<file path="config.mk">
export PLATFORM = asap7
export DESIGN_NAME = dino_jump_ctrl
export DESIGN_NICKNAME = d
export VERILOG_FILES = /design/src/rtl/dino_pkg.sv /design/src/rtl/edge_detect.sv /design/src/rtl/dino_jump_ctrl.sv
export SDC_FILE = /design/constraint.sdc
export NUM_CORES = 1
export LEC_CHECK = 0
export ABC_AREA = 1
export BUFFER_PORTS_ARGS = -buffer_cell BUFx2_ASAP7_75t_R
export CORE_MARGIN = 1.5
export CORE_UTILIZATION = 40
export CORNER = BC
export CTS_BUF_LIST = BUFx16f_ASAP7_75t_R
export DETAILED_ROUTE_END_ITERATION = 10
export HOLD_SLACK_MARGIN = 12.0
export RECOVER_POWER = 25
export SYNTH_ARGS = -nofsm -noshare
export SYNTH_HDL_FRONTEND = slang
export SYNTH_HIERARCHICAL = 1
export SYNTH_MINIMUM_KEEP_SIZE = 0
export SYNTH_SLANG_ARGS = --single-unit
</file>
<file path="constraint.sdc">
# times in ps, capacitances in fF
create_clock -name clk -period 386 [get_ports clk]
set_input_delay 19.3 -clock clk [delete_from_list [all_inputs] [get_ports clk]]
set_output_delay 19.3 -clock clk [all_outputs]
set_load 2 [all_outputs]
</file>
<file path="src/rtl/dino_pkg.sv">
// rtl/dino_pkg.sv - dino geometry constants, state encoding and saturating subtract helper
package dino_pkg;

  localparam logic [8:0] GROUND_Y    = 9'd200;
  localparam logic [8:0] DINO_HEIGHT = 9'd28;
  localparam logic [8:0] DINO_X      = 9'd40;

  typedef enum logic [1:0] {
    GROUND = 2'd0,
    RISE   = 2'd1,
    FALL   = 2'd2
  } dino_state_e;

  // p - d, clamped so the sprite top never leaves the screen
  function automatic logic [8:0] sat_sub(input logic [8:0] p, input logic [4:0] d,
                                         input logic [8:0] lo);
    logic [9:0] floor_sum;
    floor_sum = {1'b0, lo} + {5'd0, d};
    if ({1'b0, p} < floor_sum) return lo;
    return p - {4'd0, d};
  endfunction

endpackage

</file>
<file path="src/rtl/edge_detect.sv">
// rtl/edge_detect.sv - rising-edge pulse from an already synchronised level
module edge_detect (
  input  logic clk,
  input  logic rst,
  input  logic level,
  output logic pulse
);

  logic level_q;

  always_ff @(posedge clk or posedge rst) begin
    if (rst) level_q <= 1'b0;
    else     level_q <= level;
  end

  assign pulse = level & ~level_q;

endmodule

</file>
<file path="src/rtl/dino_jump_ctrl.sv">
// rtl/dino_jump_ctrl.sv - per-frame dino jump physics; DINO_FAST_FALL_EN enables duck-to-fall
module dino_jump_ctrl
  import dino_pkg::*;
#(
  parameter logic [4:0] JUMP_V     = 5'd10,
  parameter logic [4:0] GRAVITY    = 5'd1,
  parameter logic [4:0] MAX_FALL_V = 5'd15
) (
  input  logic       clk,
  input  logic       rst,
  input  logic       frame_tick,
  input  logic       jump_btn,
  input  logic       freeze,
  input  logic       duck_btn,
  output logic [8:0] pos,
  output logic       airborne,
  output logic       landed
);

  dino_state_e state, state_n;
  logic [4:0]  vel, vel_n, nv;
  logic [8:0]  pos_n;
  logic        jump_pending, pending_n, landed_n;
  logic        jump_edge;
  logic        rise_cut;
  logic [5:0]  fall_g, nv_sum;
  logic [9:0]  land_sum;

  edge_detect u_jump_edge (
    .clk   (clk),
    .rst   (rst),
    .level (jump_btn),
    .pulse (jump_edge)
  );

`ifdef DINO_FAST_FALL_EN
  assign rise_cut = duck_btn;
  assign fall_g   = {GRAVITY, 1'b0};
`else
  logic unused_duck;
  assign unused_duck = duck_btn;
  assign rise_cut    = 1'b0;
  assign fall_g      = {1'b0, GRAVITY};
`endif

  // Fall sum is 10 bits wide so pos + nv cannot wrap past 511
  assign nv_sum   = {1'b0, vel} + fall_g;
  assign nv       = (nv_sum > {1'b0, MAX_FALL_V}) ? MAX_FALL_V : nv_sum[4:0];
  assign land_sum = {1'b0, pos} + {5'd0, nv};

  always_comb begin
    state_n   = state;
    vel_n     = vel;
    pos_n     = pos;
    pending_n = jump_pending;
    landed_n  = 1'b0;
    if (freeze) begin
      pending_n = 1'b0;
    end else begin
      case (state)
        GROUND: begin
          if (jump_edge) pending_n = 1'b1;
          if (frame_tick && (jump_pending || jump_edge)) begin
            vel_n     = JUMP_V - GRAVITY;
            pos_n     = sat_sub(pos, JUMP_V, DINO_HEIGHT);
            pending_n = 1'b0;
            state_n   = RISE;
          end
        end
        RISE: begin
          if (frame_tick) begin
            pos_n = sat_sub(pos, vel, DINO_HEIGHT);
            if (rise_cut || vel <= GRAVITY) begin
              vel_n   = 5'd0;
              state_n = FALL;
            end else begin
              vel_n = vel - GRAVITY;
            end
          end
        end
        FALL: begin
          if (frame_tick) begin
            if (land_sum >= {1'b0, GROUND_Y}) begin
              pos_n    = GROUND_Y;
              vel_n    = 5'd0;
              landed_n = 1'b1;
              state_n  = GROUND;
            end else begin
              pos_n = land_sum[8:0];
              vel_n = nv;
            end
          end
        end
        default: state_n = GROUND;
      endcase
    end
  end

  always_ff @(posedge clk or posedge rst) begin
    if (rst) begin
      state        <= GROUND;
      vel          <= 5'd0;
      pos          <= GROUND_Y;
      jump_pending <= 1'b0;
      airborne     <= 1'b0;
      landed       <= 1'b0;
    end else begin
      state        <= state_n;
      vel          <= vel_n;
      pos          <= pos_n;
      jump_pending <= pending_n;
      airborne     <= (state_n != GROUND);
      landed       <= landed_n;
    end
  end

endmodule
</file>
# Word level (Yosys, flattened, before mapping)
# Index checks and enable logic that the tools add are counted.
[totals]
latchBits = 0
ff_bits = 20
mem_bits_rw = 0
out_inout_bits = 11
romBits = 0
mem_count = 0
[classes]
n_reduce_logical = 9
n_lt_le_gt_ge = 5
shifts = 0
n_div = 0
n_eq_ne = 5
n_addsub = 6
muxes = 39
bitwise = 3
multipliers = 0
[op_table]
columns = ["operator", "n"]
rows = [
  ["$mux 9", 8],
  ["$mux 5", 6],
  ["$pmux 9 s3", 1],
  ["$mux 1", 16],
  ["$pmux 5 s3", 1],
  ["$mux 2", 6],
  ["$add 9x5->10", 1],
  ["$ge 10x8->1 const B", 1],
  ["$lt 9x6->1", 1],
  ["$lt 9x6->1 const B", 1],
  ["$sub 9x4->9 const B", 1],
  ["$sub 9x5->9", 1],
  ["$add 5x1->6 const B", 1],
  ["$add 5x5->6 const A", 1],
  ["$gt 6x4->1 const B", 1],
  ["$ne 2x2->1 const B", 3],
  ["$pmux 2 s3", 1],
  ["$reduce_bool 3->1", 2],
  ["$le 5x1->1 const B", 1],
  ["$reduce_and 5->1", 1],
  ["$sub 5x1->5 const B", 1],
  ["$reduce_bool 2->1", 2],
  ["$eq 2x1->1 const B", 1],
  ["$eq 2x2->1 const B", 1],
  ["other kinds (6)", 7],
]

# Depth between registers and ports, before layout
# Gate-level depths: netlist (run 1).
[logic_depth]
ltp_word = 10
ltp_mapped = 15
mapped_depth_nobuf = 14

# Hierarchy
# Netlist (run 1), hierarchy kept.
[modules_own_cells]
columns = ["mod", "n_inst", "area_per_inst_um2", "seq_area_each_um2", "cells_each"]
rows = [
  ["dino_jump_ctrl", 1, 31.128, 7.203, 261],
  ["edge_detect", 1, 0.612, 0.379, 4],
]

# Worst setup path after synthesis (run 1)
# OpenSTA, ideal clock, no wires.
[synth_path]
path_type = "register -> register"
from = "reg vel[3]"
to = "reg airborne"
setup_slack_ps = 64.5
arrival_ps = 306.1
synth_period_minus_slack_ps = 321.5
setup_ps = 15.5
stages_incl_launch_ff = 16
cell_sequence = "DFFASRHQNx1 > BUFx3 > NOR2x2 > AOI21x1 > AOI21x1 > FAx1 > INVx1 > NAND2x1 > OAI21x1 > NAND2x1 > XOR2x2 > NAND2x1 > AOI21x1 > BUFx6f > OAI21x1 > NAND3x1"
[synth_between]
elab_chain_cells = 10
[synth_rtl]
columns = ["element", "line_no", "rtl"]
rows = [
  ["start: declaration", "dino_jump_ctrl.sv:21", "logic [4:0] vel, vel_n, nv;"],
  ["start signal: assignment", "dino_jump_ctrl.sv:109", "vel <= vel_n;"],
  ["$add 5x1->6", "dino_jump_ctrl.sv:47", "assign nv_sum = {1'b0, vel} + fall_g;"],
  ["$gt 6x4->1", "dino_jump_ctrl.sv:48", "assign nv = (nv_sum > {1'b0, MAX_FALL_V}) ? MAX_FALL_V : nv_sum[4:0];"],
  ["$mux 5", "dino_jump_ctrl.sv:48", ""],
  ["$add 9x5->10", "dino_jump_ctrl.sv:49", "assign land_sum = {1'b0, pos} + {5'd0, nv};"],
  ["$ge 10x8->1", "dino_jump_ctrl.sv:83", "if (land_sum >= {1'b0, GROUND_Y}) begin"],
  ["$mux 2", "dino_jump_ctrl.sv:83", ""],
  ["$mux 2", "dino_jump_ctrl.sv:82", "if (frame_tick) begin"],
  ["$pmux 2 s3 *", "dino_jump_ctrl.sv:60", "case (state)"],
  ["$mux 2 *", "dino_jump_ctrl.sv:57", "if (freeze) begin"],
  ["$reduce_bool 2->1 *", "dino_jump_ctrl.sv:112", "airborne <= (state_n != GROUND);"],
  ["end signal: assignment", "dino_jump_ctrl.sv:112", ""],
  ["end: declaration", "dino_jump_ctrl.sv:16", "output logic airborne,"],
]
# Mark *: on every way between the ends. The rest lies on a longest branch, timed or not.
# A chain may end at the register's enable or synchronous reset.

# Final worst setup path (run 1)
[layout_path]
from = "reg vel[1]"
to = "reg vel[3]"
[layout_between]
elab_chain_cells = 8
[layout_rtl]
columns = ["element", "line_no"]
rows = [
  ["$add 5x1->6", "dino_jump_ctrl.sv:47"],
  ["$gt 6x4->1", "dino_jump_ctrl.sv:48"],
  ["$mux 5", "dino_jump_ctrl.sv:48"],
  ["$add 9x5->10", "dino_jump_ctrl.sv:49"],
  ["$ge 10x8->1", "dino_jump_ctrl.sv:83"],
  ["$mux 5", "dino_jump_ctrl.sv:83"],
  ["$mux 5", "dino_jump_ctrl.sv:82"],
  ["$pmux 5 s3 *", "dino_jump_ctrl.sv:60"],
]
# Mark *: on every way between the ends. The rest lies on a longest branch, timed or not. The select of a mux whose other input is x is not followed.

==> flow_summary_export.csv, run 1 <==
group,metric,value,unit
drt,postRouteAntennaNets,0,
global_route,grt_use_m3,0.120,
logic_synthesis,synthFlopType,"DFFASRHQNx1",
global_route,m2_usage,0.129,
hold_path,worst_hold_path.endpoint,"u_jump_edge/level_q$_DFF_PP0_",
hold_path,holdCritPathClass,"primary input to register",
critical_path,path_max_fanout,9,
placed_design,io_buffers,15,
critical_path,ff2ff_setup_slack,40,ps
run,drv_cap,0,
timing,final_hold_viol_count,0,
logic_synthesis,synth-seq-area-share,0.239,
die,die_w,11.9,um
critical_path,r2r_start,"vel[1]$_DFFE_PP0P_",
logic_synthesis,syn_area,31.7,um^2
timing,skew,1.57,ps
drt,firstDrtPassIters,4,
final_layout,fill_cells,420,
clock_tree,clk_pin_slew,10,ps
timing,max-slew-margin-rel,0.592,
drt,vias,2244,
drt,wirelength,623,um
final_layout,diodes,0,
placed_design,dp_slack,40.7,ps
die,num_rows,32,
hold_path,hold_start,"jump_btn",
critical_path,arrival,362,ps
critical_path,crit_buf_inv,2,
global_route,top_usage_layer,"M2",
timing,tns,0,ps
drt,first_iter_violations,42,
critical_path,cpMaxStageDelayCell,"DFFASRHQNx1",
logic_synthesis,post-synth-top-count-cell,"INVx1",
logic_synthesis,syn-instance-count,265,
logic_synthesis,async_flop_share,1.00,
clock_tree,cts_buffers,3,
drt,via_per_inst,6.08,
clock_tree,clock_path_buffers,2,
logic_synthesis,synth_top_cells_by_count,"41 x INVx1, 29 x NAND2x1, 24 x NOR2x1",
drt,routedWlPerCell,1.69,um
critical_path,path_delay_family,"compound AO/OA/AOI/OAI gates",
timing,period_minus_slack,346,ps
critical_path,cp_data_required_time,402,ps
global_route,gr-total-overflow,0,
critical_path,critPathCaptureType,"register",
logic_synthesis,ys_seq_elements,20,
global_route,grt_max_degree,20,
final_layout,drive_above_1_share,0.302,
critical_path,ff2ff_path_depth,14,
die,chipHeight,11.9,um
run_status,outcome,"completed",
timing,min_period_over_period,0.897,
die,start_util,0.415,
critical_path,max_stage_delay,61,ps
final_layout,fin_nets,317,
global_route,grt_pass1_wl,1.03,mm
clock_tree,h-tree-depth,1,
die,core_area,76.5,um^2
logic_synthesis,synth_top_area_frac,0.239,
placed_design,place_congestion,0.530,
critical_path,path_class,"register to register",
critical_path,cp_cell_sequence,"NOR2x2 -> AOI21x1 -> AOI21x1 -> FAx1 -> INVx1 -> NAND2x1 -> OAI21x1 -> NAND2x1 -> XOR2x2 -> NAND2x1 -> AOI21x1 -> BUFx3 -> NAND2x1 -> AOI22x1",
drt,drc,0,
clock_tree,cts_setup_buffers,0,
global_route,use_m4,0.0153,
die,die-area,142,um^2
clock_tree,cts_tree,"built",
clock_tree,root_buffer,"BUFx16f",
logic_synthesis,ys_types,32,
die,ios,17,
timing,tightest_slew,131,ps
global_route,grt_pass1_vias,2149,
critical_path,startpoint_type,"register",
timing,whs,14.1,ps
timing,setup-violations-final,0,
placed_design,place_hpwl,493,um
final_layout,seqCellArea,7.58,um^2
timing,fmax,2890,MHz
final_layout,multi_input_area,21.2,um^2
clock_tree,cts_resized,0,
timing,drv_slew,0,
global_route,grtUsageTotal,0.0569,
clock_tree,clock_latency,29,ps
logic_synthesis,synth_warnings,33,
logic_synthesis,syn_avg_cell_area,0.120,um^2
hold_path,min_path_cells,3,
final_layout,area_delta_synth_final,15.2,%
timing,finalWorstSetupSlack,39.6,ps
clock_tree,cts.sinks,20,
timing,rsz0062_at_grt,"no",
logic_synthesis,yosys-top-cells-area,"DFFASRHQNx1 24%, NAND2x1 8.0%, AOI21x1 7.3%",
critical_path,cpMostUsedCell,"NAND2x1",
critical_path,reg2reg_to,"vel[3]$_DFFE_PP0P_",
logic_synthesis,synth_top_area_cell,"DFFASRHQNx1",
-- sequential cells by signal (all words and copies together), names as in the netlist --
| register | flops |
|---|---|
| jump_pending | 1 |
| vel | 5 |
| u_jump_edge/level_q | 1 |
| airborne | 1 |
| state | 2 |
| pos | 9 |
| landed | 1 |
-- cell families (layout without fill, tap and decap cells) --
kind of cell,count (synthesis),count (layout),share of synthesized area
and+or+nand+nor,99,99,0.303
other,2,20,0.00276
buffers and inverters,54,76,0.0919
xor gates and xnor gates,17,17,0.0864
DFF,20,20,0.239
AOI/OAI and AO/OA,66,66,0.237
adders and majority gates,7,7,0.0404
-- layout make-up --
class / count / share of cell area
clock buffer: 3 / 0.0263
inverter: 45 / 0.0554
multi-input combinational: 189 / 0.578
clock inverter: 1 / 0.00199
tap: 64 / 0.0510
tie: 20 / 0.0239
sequential: 20 / 0.207
timing repair buffer: 27 / 0.0558
-- worst reg2reg max path, stage by stage, from the launching register on --
cell and delay (ps):
DFFASRHQNx1 61, NOR2x2 18, AOI21x1 36, AOI21x1 24
FAx1 35, INVx1 17, NAND2x1 14, OAI21x1 15
NAND2x1 16, XOR2x2 28, NAND2x1 8, AOI21x1 8
BUFx3 23, NAND2x1 17, AOI22x1 12
-- metrics by stage --
stage | cells | util | cell area (um^2)
final | 369 | 0.478 | 36.6
after global placement | 358 | 0.458 | 35.0
after floorplan | 283 | - | 32.5
after detailed placement | 358 | 0.458 | 35.0
after global routing | 369 | 0.478 | 36.6
after CTS | 369 | 0.478 | 36.6
-- layout by cell type (no fill, tap or decap), types with 6 or more instances in the layout --
cell / count
AND2x2: 14
AND3x1: 11
TIEHIx1: 20
OAI21x1: 12
DFFASRHQNx1: 20
AO21x1: 10
XOR2x2: 14
OA21x2: 10
AOI21x1: 20
NAND3x1: 8
INVx1: 41
OA211x2: 6
NAND2x1: 29
BUFx2: 22
NOR2x1: 24
-- metal layers --
layer,share of wire,vias to the layer above,routed length (um)
M1,-,899,-
M2,0.40,1245,251
M3,0.51,89,318
M4,0.066,11,41
M5,0.019,0,12
M6,0,0,0
M7,0,-,0
-- what timing repair did --
item / CTS / global route
hold buffers: 7 / 0
endpoints found under the setup margin: 0 / 0
hold endpoints to repair: 5 / 0
-- how the worst max path moves through the flow --
stage,start,end,slack [ps],cells after the start
6_report,vel[1]$_DFFE_PP0P_,vel[3]$_DFFE_PP0P_,40,14
5_1_grt,vel[1]$_DFFE_PP0P_,vel[3]$_DFFE_PP0P_,22,14
4_1_cts,vel[1]$_DFFE_PP0P_,airborne$_DFF_PP0_,39,14
3_5_place_dp,vel[1]$_DFFE_PP0P_,airborne$_DFF_PP0_,41,14
3_3_place_gp,vel[1]$_DFFE_PP0P_,airborne$_DFF_PP0_,43,14
2_1_floorplan,vel[3]$_DFFE_PP0P_,airborne$_DFF_PP0_,64,15
Power of run 1 is not shown: default switching activity piles up to over one toggle a cycle in this logic, so the estimate is an artifact.
==> run 2: changes to the inputs <==
--- a/config.mk
+++ b/config.mk
@@ -6,13 +6,14 @@
 export NUM_CORES = 1
 export LEC_CHECK = 0
 export ABC_AREA = 1
-export BUFFER_PORTS_ARGS = -buffer_cell BUFx2_ASAP7_75t_R
+export BUFFER_PORTS_ARGS = -buffer_cell BUFx4_ASAP7_75t_R
 export CORE_MARGIN = 1.5
 export CORE_UTILIZATION = 40
 export CORNER = BC
-export CTS_BUF_LIST = BUFx16f_ASAP7_75t_R
+export CTS_BUF_LIST = BUFx4_ASAP7_75t_R BUFx8_ASAP7_75t_R
 export DETAILED_ROUTE_END_ITERATION = 10
 export HOLD_SLACK_MARGIN = 12.0
+export PLACE_DENSITY_LB_ADDON = 0.2
 export RECOVER_POWER = 25
 export SYNTH_ARGS = -nofsm -noshare
 export SYNTH_HDL_FRONTEND = slang
==> run 2 against run 1 <==
  * Die area did not move
  * Critical path depth decreased by 1
  * Worst setup slack worse by 1.7 ps
  * Clock-buffer cell count unchanged
  * Final area decreased by 0.24%
  * Sequential cell count unchanged
  * First-iteration DRC count shrank 29%
  * Maximum frequency decreased by 0.49%
  * Sequential share of layout area barely moved
  * Cell count rose by 0.54%
  * Core utilization fell by 0.11 points
  * Via count up 1.6%
==> flow_summary_export.csv, run 2 (synthesis results as in run 1) <==
group,metric,value,unit
critical_path,crit_cells,13,
critical_path,crit_buf_inv,2,
die,die-area,142,um^2
timing,fmax,2870,MHz
global_route,grt_max_degree,20,
final_layout,drive_above_1_share,0.306,
placed_design,place_hpwl,486,um
placed_design,place_congestion,0.531,
run,drv_cap,0,
die,num_rows,32,
final_layout,diodes,0,
clock_tree,clock_latency,41,ps
final_layout,final_cell_mix,"41 x INVx1, 29 x NAND2x1, 24 x NOR2x1",
die,ios,17,
critical_path,path_max_fanout,9,
drt,routedWlPerCell,1.67,um
clock_tree,cts_tree,"built",
timing,max-slew-margin-rel,0.595,
final_layout,area_delta_synth_final,15.0,%
timing,final_hold_viol_count,0,
global_route,grt_pass1_wl,1.02,mm
die,chipHeight,11.9,um
drt,wirelength,621,um
critical_path,ff2ff_path_depth,13,
die,start_util,0.415,
critical_path,cp_cell_sequence,"BUFx3 -> XNOR2x2 -> NAND2x2 -> FAx1 -> INVx1 -> NAND2x1 -> OAI21x1 -> NAND2x1 -> XOR2x2 -> NAND2x1 -> AOI21x1 -> OAI21x1 -> NAND3x1",
run_status,outcome,"completed",
drt,postRouteAntennaNets,0,
die,die_w,11.9,um
timing,setup-violations-final,0,
clock_tree,clk_pin_slew,19,ps
drt,firstDrtPassIters,2,
timing,tns,0,ps
clock_tree,cts.sinks,20,
critical_path,max_stage_delay,61,ps
critical_path,cp_data_required_time,414,ps
global_route,gr-total-overflow,0,
drt,first_iter_violations,30,
final_layout,top_register,"pos",
critical_path,cpMostUsedCell,"NAND2x1",
clock_tree,root_buffer,"BUFx4",
timing,min_period_over_period,0.902,
drt,drc,0,
global_route,grtUsageTotal,0.0562,
drt,vias,2281,
hold_path,holdCritPathClass,"primary input to asynchronous set/reset pin",
placed_design,io_buffers,15,
final_layout,reg_top3,"pos (9), vel (5), state (2)",
critical_path,arrival,376,ps
timing,whs,13.8,ps
critical_path,startpoint_type,"register",
global_route,grt_pass1_vias,2065,
critical_path,startpoint,"vel[0]$_DFFE_PP0P_",
final_layout,largest_reg_flops,9,
critical_path,path_class,"register to register",
timing,skew,2.23,ps
timing,rsz0062_at_grt,"no",
clock_tree,h-tree-depth,1,
critical_path,critPathCaptureType,"register",
timing,period_minus_slack,348,ps
timing,drv_slew,0,
timing,tightest_slew,129,ps
final_layout,finalNonFillerCells,371,
die,core_area,76.5,um^2
clock_tree,cts_buffers,3,
placed_design,dp.cells,357,
critical_path,cpMaxStageDelayCell,"DFFASRHQNx1",
drt,via_per_inst,6.15,
critical_path,r2r_start,"vel[0]$_DFFE_PP0P_",
final_layout,final_common_cell,"INVx1",
critical_path,path_delay_family,"compound AO/OA/AOI/OAI gates",
clock_tree,clock_path_buffers,2,
final_layout,fin_nets,319,
==> run 2: changes by cell type in the layout (fill, tap and decap cells not counted), sizes merged <==
cell  previous run  this run
BUF             30        32
==> run 2: path summary, 6_finish.rpt <==
kind	to	slack (ps)
max in group asynchronous	pos[3]$_DFFE_PP1P_	310
worst max-delay path	airborne$_DFF_PP0_	38
worst min register to register	pos[8]$_DFFE_PP0P_	58
min in group clk	state[1]$_DFF_PP0_	17
worst max register to register	airborne$_DFF_PP0_	38
worst min-delay path	u_jump_edge/level_q$_DFF_PP0_	14
==> run 2: worst register-to-register path: stages (launching register included) <==
cell and delay (ps):
DFFASRHQNx1 61, BUFx3 26, XNOR2x2 28, NAND2x2 13
FAx1 34, INVx1 18, NAND2x1 14, OAI21x1 15
NAND2x1 17, XOR2x2 28, NAND2x1 8, AOI21x1 42
OAI21x1 21, NAND3x1 14
==> run 2: timing repair <==
action / 4_1_cts / 5_1_grt
gates resized for setup: 0 / 0
setup buffers: 0 / 0
hold endpoints to repair: 7 / 0
hold buffers: 10 / 0
==> run 2: cell type report <==
type / instances / area [um^2]
multi-input combinational: 189 / 21.2
clock inverter: 1 / 0.0729
tie: 20 / 0.875
clock buffer: 3 / 0.306
inverter: 45 / 2.03
timing repair buffer: 29 / 2.61
sequential: 20 / 7.58
fill: 425 / 40.0
tap: 64 / 1.87
==> run 2: routing by layer <==
| layer | global-route usage | share of wire | vias to the layer above | wire length (um) |
|---|---|---|---|---|
| M7 | 0 | 0 | - | 0 |
| M6 | 0 | 0 | 0 | 0 |
| M3 | 0.114 | 0.49 | 89 | 306 |
| M1 | - | - | 906 | - |
| M5 | 0.0124 | 0.023 | 0 | 14 |
| M4 | 0.0138 | 0.056 | 13 | 35 |
| M2 | 0.131 | 0.42 | 1273 | 263 |
==> run 2: metrics by stage <==
stage	utilization	worst slack, ps	cell area, um^2
after floorplan	-	64.5	32.5
after global placement	0.462	41.8	35.4
after detailed placement	0.462	39.7	35.4
after CTS	0.477	36.2	36.5
after global routing	0.477	27.1	36.5
final	0.477	37.9	36.5
Power of run 2 is left out for the same reason.
